==> src/rtl/blinky_pkg.sv <==
// Shared types and constants for the blinky LED path.
//   count_mode_t : counter stepping mode, encoded to match the 2-bit mode input
//   pp_dir_t     : ping-pong direction state
//   LED_W        : counter width expected by the LED controller
package blinky_pkg;

  typedef enum logic [1:0] {
    MODE_UP       = 2'b00,
    MODE_DOWN     = 2'b01,
    MODE_PINGPONG = 2'b10,
    MODE_HOLD     = 2'b11
  } count_mode_t;

  typedef enum logic {
    DIR_UP = 1'b0,
    DIR_DN = 1'b1
  } pp_dir_t;

  localparam int LED_W = 8;

  // Width of a counter that must hold values 0..max_val (at least one bit).
  function automatic int unsigned cnt_width(input int unsigned max_val);
    int unsigned w;
    w = 1;
    while ((64'd1 << w) <= 64'(max_val)) begin
      w = w + 1;
    end
    return w;
  endfunction

endpackage : blinky_pkg

==> src/rtl/tick_gen.sv <==
// Prescaler: emits a one-cycle tick every DIV_MAX+1 enabled cycles.
//   clk  : clock
//   rst  : synchronous active-high reset
//   en   : run enable; low freezes the divider
//   clr  : synchronous restart of the divider (driven by the counter load)
//   tick : high in the enabled cycle where the divider sits at DIV_MAX
module tick_gen
  import blinky_pkg::*;
#(
  parameter int unsigned DIV_MAX = 24_999_999
) (
  input  logic clk,
  input  logic rst,
  input  logic en,
  input  logic clr,
  output logic tick
);

  localparam int unsigned DW = cnt_width(DIV_MAX);
  localparam logic [DW-1:0] DIV_TERM = DW'(DIV_MAX);

  logic [DW-1:0] div_cnt;
  logic          at_term;

  assign at_term = (div_cnt == DIV_TERM);

  // tick is combinational so the counter steps on the same edge that
  // wraps the divider; the counter registers it into its outputs.
  assign tick = en && at_term;

  // Divider register: rst > clr > run > hold.
  always_ff @(posedge clk) begin
    if (rst) begin
      div_cnt <= '0;
    end else if (clr) begin
      div_cnt <= '0;
    end else if (en) begin
      if (at_term) begin
        div_cnt <= '0;
      end else begin
        div_cnt <= div_cnt + DW'(1);
      end
    end
  end

endmodule : tick_gen

==> src/rtl/blink_counter.sv <==
// Prescaled 8-bit LED counter with up, down, ping-pong and hold modes.
//   clk      : sole clock
//   rst      : synchronous active-high reset
//   en       : prescaler run enable; low freezes prescaler and counter
//   mode     : 00 up, 01 down, 10 ping-pong, 11 hold
//   load     : synchronous load strobe (wins over a coincident tick)
//   load_val : value taken on load
//   count    : registered counter value
//   step     : registered pulse in the cycle count shows a stepped value
//   wrap     : registered pulse with step on a wrap or ping-pong reversal
module blink_counter
  import blinky_pkg::*;
#(
  parameter int unsigned DIV_MAX = 24_999_999,
  parameter int unsigned WIDTH   = LED_W
) (
  input  logic             clk,
  input  logic             rst,
  input  logic             en,
  input  logic [1:0]       mode,
  input  logic             load,
  input  logic [WIDTH-1:0] load_val,
  output logic [WIDTH-1:0] count,
  output logic             step,
  output logic             wrap
);

  localparam logic [WIDTH-1:0] CNT_MAX = {WIDTH{1'b1}};
  localparam logic [WIDTH-1:0] CNT_ONE = WIDTH'(1);

  logic             tick;
  count_mode_t      mode_e;
  pp_dir_t          dir_q, dir_d;
  logic [WIDTH-1:0] count_d;
  logic             step_d, wrap_d;

  assign mode_e = count_mode_t'(mode);

  // Prescaler; a load restarts the step period.
  tick_gen #(
    .DIV_MAX (DIV_MAX)
  ) u_tick_gen (
    .clk  (clk),
    .rst  (rst),
    .en   (en),
    .clr  (load),
    .tick (tick)
  );

  // State and output registers.
  always_ff @(posedge clk) begin
    if (rst) begin
      count <= '0;
      dir_q <= DIR_UP;
      step  <= 1'b0;
      wrap  <= 1'b0;
    end else begin
      count <= count_d;
      dir_q <= dir_d;
      step  <= step_d;
      wrap  <= wrap_d;
    end
  end

  // Next count, direction and pulses. A load discards a coincident tick
  // and leaves the ping-pong direction alone; the direction only moves on
  // ping-pong ticks so it survives mode changes and enable gaps.
  always_comb begin
    count_d = count;
    dir_d   = dir_q;
    step_d  = 1'b0;
    wrap_d  = 1'b0;

    if (load) begin
      count_d = load_val;
    end else if (tick) begin
      unique case (mode_e)
        MODE_UP: begin
          count_d = count + CNT_ONE;
          step_d  = 1'b1;
          wrap_d  = (count == CNT_MAX);
        end
        MODE_DOWN: begin
          count_d = count - CNT_ONE;
          step_d  = 1'b1;
          wrap_d  = (count == '0);
        end
        MODE_PINGPONG: begin
          step_d = 1'b1;
          unique case (dir_q)
            DIR_UP: begin
              if (count == CNT_MAX) begin
                // Reverse at the top without repeating the endpoint.
                count_d = count - CNT_ONE;
                dir_d   = DIR_DN;
                wrap_d  = 1'b1;
              end else begin
                count_d = count + CNT_ONE;
              end
            end
            DIR_DN: begin
              if (count == '0) begin
                // Reverse at the bottom without repeating the endpoint.
                count_d = count + CNT_ONE;
                dir_d   = DIR_UP;
                wrap_d  = 1'b1;
              end else begin
                count_d = count - CNT_ONE;
              end
            end
            default: begin
              dir_d = DIR_UP;
            end
          endcase
        end
        MODE_HOLD: begin
          count_d = count;
        end
        default: begin
          count_d = count;
        end
      endcase
    end
  end

endmodule : blink_counter
==> config.mk <==
export PLATFORM = ihp-sg13g2
export DESIGN_NAME = blink_counter
export DESIGN_NICKNAME = d
export VERILOG_FILES = /design/src/rtl/blinky_pkg.sv /design/src/rtl/tick_gen.sv /design/src/rtl/blink_counter.sv
export SDC_FILE = /design/constraint.sdc
export NUM_CORES = 1
export LEC_CHECK = 0
export BUFFER_PORTS_ARGS = -buffer_cell sg13g2_buf_2
export CAP_MARGIN = 20
export CORE_MARGIN = 20
export CORE_UTILIZATION = 45
export CTS_CLUSTER_SIZE = 5
export DETAILED_ROUTE_END_ITERATION = 10
export PLACE_DENSITY = 0.66
export SETUP_SLACK_MARGIN = 0.1
export SLEW_MARGIN = 20
export SYNTH_ARGS = -nofsm -noshare
export SYNTH_HDL_FRONTEND = slang
export SYNTH_SLANG_ARGS = --single-unit
==> constraint.sdc <==
create_clock -name clk -period 1.8 [get_ports clk]
set_clock_uncertainty 0.1 [all_clocks]
set_input_delay 0.18 -clock clk [delete_from_list [all_inputs] [get_ports clk]]
set_output_delay 0.18 -clock clk [all_outputs]
set_load 0.01 [all_outputs]
==> impl_results.md, run 1 <==
* Run status: completed
* Worst Path Buf+Inv at 0
* Sequential fraction of the synthesis area at 0.412
* N_diodes at 0
* Placed Area at 4760 um^2
* Total power at 1.62 mW
* Share of layout cells above drive strength 1 at 0.0912
* Cell family with most CP delay: simple AND/OR/NAND/NOR gates
* Post-DP HPWL at 6260 um
* Die ar. at 18900 um^2
* Fmax at 635 MHz
* Post-CTS Setup Bufs at 0
* Crit end category: flop
* Hold_ws at 0.0216 ns
* TAP cells at 0
* WL final at 8030 um
* CP Depth at 5
* Die W at 138 um
* Vias in the first global route at 2211
* Clock Sinks at 36
* Worst-margin pin slew at 0.316 ns
* Endpoints failing hold at 0
* Most used DFF post-synth: dfrbpq_1
* GRT Residual Overflow at 0
* Cells after Synth at 299
* Crit path from: u_tick_gen.div_cnt[15]
* Max clock buf depth at 2
* Leakage Power at 274 nW
* Finished Cell Area at 4910 um^2
* CTS tree: done
* Vias per inst at 5.95
* Crit path largest cell delay at 0.32 ns
* Slowest CP cell: nand4_1
* First-pass GRT wire length at 13200 um
* Ports at 24
* Max-fanout violation count at 0
* Max cap viols at 0
* Metal3 wire len at 3310 um
* FILL cells at 569
* Pwr Density at 329 nW/um^2
* Antenna Nets Post-Route at 0
* DRT Metal2 WL at 4450 um
* Clock slew at reported path FFs at 0.04 ns
* Worst-path maximum fanout at 8
* Layout Cells excl Fill at 373
* CP Data Arrival Time at 1.56 ns
* Worst Hold Launch: load_val[7]
* Final setup viols at 0
* Yosys warns at 1
* Top-count cell post-synth: nor2_1
* Synth top area share at 0.412
* CP startpoint kind: flop
* Net count reported at finish at 385
* Slew HR at 0.874
* Post-synth cell types at 29
* Starting DRT DRC Count at 111
* Worst path cell trace: or4_1 > nor4_1 > nand4_1 > or4_1 > a221oi_1
* RSZ-0062 raised after global routing: false
* Tmin final at 1.57 ns
* TNS Setup at 0 ns
* WL/cell at 21.5 um
* FP Rows at 25
* All-Layer GR Usage at 0.0606
* Final period utilization at 0.875
* H-Tree Depth at 3
* Clk Latency, worst-skew pair at 0.23 ns
* Final WS setup at 0.225 ns
* First-pass DRT Iterations at 4
* Gpl congestion at 0.510
* Syn Area/Cell at 14.3 um^2
* Num CTS Buffers at 9
* # hold bufs at CTS at 0
* Hold WC Path Type: in2reg
* Layout area overhead at 14.6%
* Die Y at 138 um
* DRC at 0
* # port buffers at 23
* Fin. max-slew vios at 0
* Mapped Area at 4280 um^2
* Post-CTS Resized at 0
* Placed Cells at 360
* Maximum vdd drop at 2.34 mV
* Initial antenna violation count at 0
* Clock Tree Root: buf_4
* Floorplan core area at 9160 um^2
* CP Class: reg2reg
* Reg-to-reg startpoint: u_tick_gen.div_cnt[15]
* R2R depth at 5
* Most frequent cells after synthesis: nor2_1, dfrbpq_1, nand2_1, o21ai_1
* Fin util at 0.536
* WL Metal4 at 268 um
* Post-place setup slack at 0.235 ns
* Synth top area cells: dfrbpq_1, nor2_1, xor2_1
* Hold Crit Depth at 3
* Initial core utilization at 0.468
* Top cell by count, worst path: or4_1
* Pin count of the biggest net entering global routing at 9
* Area leader, netlist: dfrbpq_1
* Flops & latches, synth at 36
* Via Count at 2221
* Worst Path Required at 1.78 ns
==> state kept, by name, summed over array words and instances, names as in the netlist <==
name and flops:
step 1, count 8, u_tick_gen.div_cnt 25, wrap 1
dir_q 1
==> worst min-delay path: stages <==
cell and delay (ns):
buf_2 0.06, nand2_1 0.04, o21ai_1 0.04
==> final cells by class <==
type / count / area, um^2 / share of cell area
multi-input combinational: 228 / 2280 / 0.465
sequential: 36 / 1760 / 0.359
timing repair buffer: 44 / 361 / 0.0735
tie: 36 / 261 / 0.0532
clock buffer: 9 / 131 / 0.0266
inverter: 16 / 87.1 / 0.0177
clock inverter: 4 / 21.8 / 0.00443
==> logic make-up (layout without fill, tap and decap cells) <==
group,Yosys count,in the layout,synth area share
and+or+nand+nor,157,157,0.338
AOI/OAI and AO/OA,42,42,0.0953
DFF,36,36,0.412
buffers and inverters,34,73,0.0534
xor gates and xnor gates,27,27,0.0915
muxes,2,2,0.00847
other,1,36,0.00169
==> layout by cell type (no fill, tap or decap), drive strengths merged <==
cell type and instances:
dfrbpq 36, a21oi 11, and4 1, o21ai 24
or2 4, nand2b 5, nor3 11, or3 2
mux2 2, a22oi 3, and3 7, and2 9
nor2b 2, or4 6, xnor2 12, nand3 16
buf 53, nor4 14, nand2 25, tiehi 36
a221oi 4, xor2 15, nand4 16, nor2 39
inv 20
==> metal layers <==
layer | GRT usage | vias to the layer above | share of wire
Metal1 | - | 1182 | -
Metal2 | 0.166 | 984 | 0.55
Metal3 | 0.0867 | 53 | 0.41
Metal4 | 0 | 2 | 0.033
Metal5 | 0 | - | 0.00050
==> path summary, 6_finish.rpt <==
path | end | slack (ns)
worst max-delay path | dir_q | 0.23
worst min-delay path | count[7] | 0.02
worst max register to register | dir_q | 0.23
worst min register to register | u_tick_gen.div_cnt[5] | 0.24
==> where the power goes <==
group	internal (mW)	switching, mW	total [mW]
sequential	1.09	0.00981	1.10
clock	0.190	0.193	0.383
combinational	0.0473	0.0830	0.130
total	1.33	0.286	1.62
(Power assumes the default switching activity.)
==> inputs of run 2 (changes only) <==
RECOVER_POWER = 100   (was not set)
==> impl_results.md, run 2 (synthesized netlist as in run 1, its figures left out) <==
* Leakage Power at 274 nW
* Finished Cell Area at 4880 um^2
* Clock slew at reported path FFs at 0.04 ns
* Max cap viols at 0
* Final WS setup at 0.220 ns
* N_diodes at 0
* First-pass DRT Iterations at 4
* Post-DP HPWL at 6260 um
* Layout Cells excl Fill at 373
* # hold bufs at CTS at 0
* Crit end category: flop
* Endpoints failing hold at 0
* Post-CTS Setup Bufs at 0
* Layout area overhead at 13.9%
* Hold WC Path Type: in2reg
* All-Layer GR Usage at 0.0606
* First-pass GRT wire length at 13200 um
* Vias in the first global route at 2211
* Placed Cells at 360
* Num CTS Buffers at 9
* Run status: completed
* TNS Setup at 0 ns
* Largest Register: u_tick_gen.div_cnt
* Floorplan core area at 9160 um^2
* Highest-count cells in the layout ignoring fill and taps: nor2_1, dfrbpq_1, tiehi, buf_1, nand2_1
* Net count reported at finish at 385
* CP startpoint kind: flop
* Max reg flops at 25
* Largest registers: u_tick_gen.div_cnt (25), count (8)
* Max-fanout violation count at 0
* WL final at 7960 um
* Worst-path maximum fanout at 8
* Ports at 24
* Flop-to-flop setup slack at 0.22 ns
* RSZ-0062 raised after global routing: false
* Max clock buf depth at 2
* CP Class: reg2reg
* Gpl congestion at 0.510
* Maximum vdd drop at 2.34 mV
* CP Data Arrival Time at 1.56 ns
* Worst Path Required at 1.78 ns
* Slew HR at 0.876
* Via Count at 2204
* Die Y at 138 um
* Clock Sinks at 36
* Fmax at 633 MHz
* TAP cells at 0
* GRT Residual Overflow at 0
* Hold Crit Depth at 3
* DRC at 0
* Fin. max-slew vios at 0
* H-Tree Depth at 3
* Worst-margin pin slew at 0.311 ns
* Initial core utilization at 0.468
* Commonest non-fill, non-tap cell in the layout: nor2_1
* Pwr Density at 331 nW/um^2
* FP Rows at 25
* Clock Tree Root: buf_4
* Clk Latency, worst-skew pair at 0.23 ns
* Tmin final at 1.58 ns
* Placed Area at 4760 um^2
* Starting DRT DRC Count at 94
* Final period utilization at 0.878
* Post-place setup slack at 0.235 ns
* Initial antenna violation count at 0
* Post-CTS Resized at 0
* Pin count of the biggest net entering global routing at 9
* CTS tree: done
* Die ar. at 18900 um^2
* Final setup viols at 0
* Share of layout cells above drive strength 1 at 0.0590
* Antenna Nets Post-Route at 0
* # port buffers at 23
* R2R depth at 5
* WL/cell at 21.3 um
* Vias per inst at 5.91
* Die W at 138 um
## run 2: cell types whose count changed in the layout (fill, tap and decap cells not counted)
cell	delta
nor4_2	-1
buf_2	-11
nor4_1	+1
buf_1	+11
## run 2: per-layer routing
layer	vias to the layer above	part of all wire	global-route usage	wire length (um)
Metal5	-	0	0	0
Metal4	0	0.035	0	276
Metal3	46	0.41	0.0867	3300
Metal2	974	0.55	0.166	4380
Metal1	1184	-	-	-
## run 2: worst max-delay path: stages (launching register included)
cell      delay, ns
dfrbpq_1       0.23
or4_1          0.22
nor4_1         0.18
nand4_1        0.33
or4_1          0.23
a221oi_1       0.14
## run 2: worst paths after layout
kind,to,startpoint
worst max register to register,dir_q,u_tick_gen.div_cnt[15]
worst min register to register,u_tick_gen.div_cnt[5],u_tick_gen.div_cnt[5]
worst max-delay path,dir_q,u_tick_gen.div_cnt[15]
worst min-delay path,count[7],load_val[7]
## run 2: power by group
part	internal, mW	switching [mW]	total (mW)
registers	1.09	0.00965	1.10
clock network	0.190	0.192	0.382
logic	0.0449	0.0828	0.128
## run 2: metrics by stage
step	hold WS, ns	util	total power [mW]
after floorplan	0.136	-	1.20
after CTS	0.0144	0.536	1.63
after global routing	0.00509	0.532	1.67
after global placement	0.226	0.519	1.24
final	0.0251	0.532	1.61
after detailed placement	0.226	0.519	1.24
## run 2: layout make-up
cell class / instances / area (um^2)
clock inverter: 4 / 21.8
inverter: 16 / 87.1
timing repair buffer: 44 / 341
clock buffer: 9 / 131
tie: 36 / 261
sequential: 36 / 1760
multi-input combinational: 228 / 2270
fill: 573 / 4280
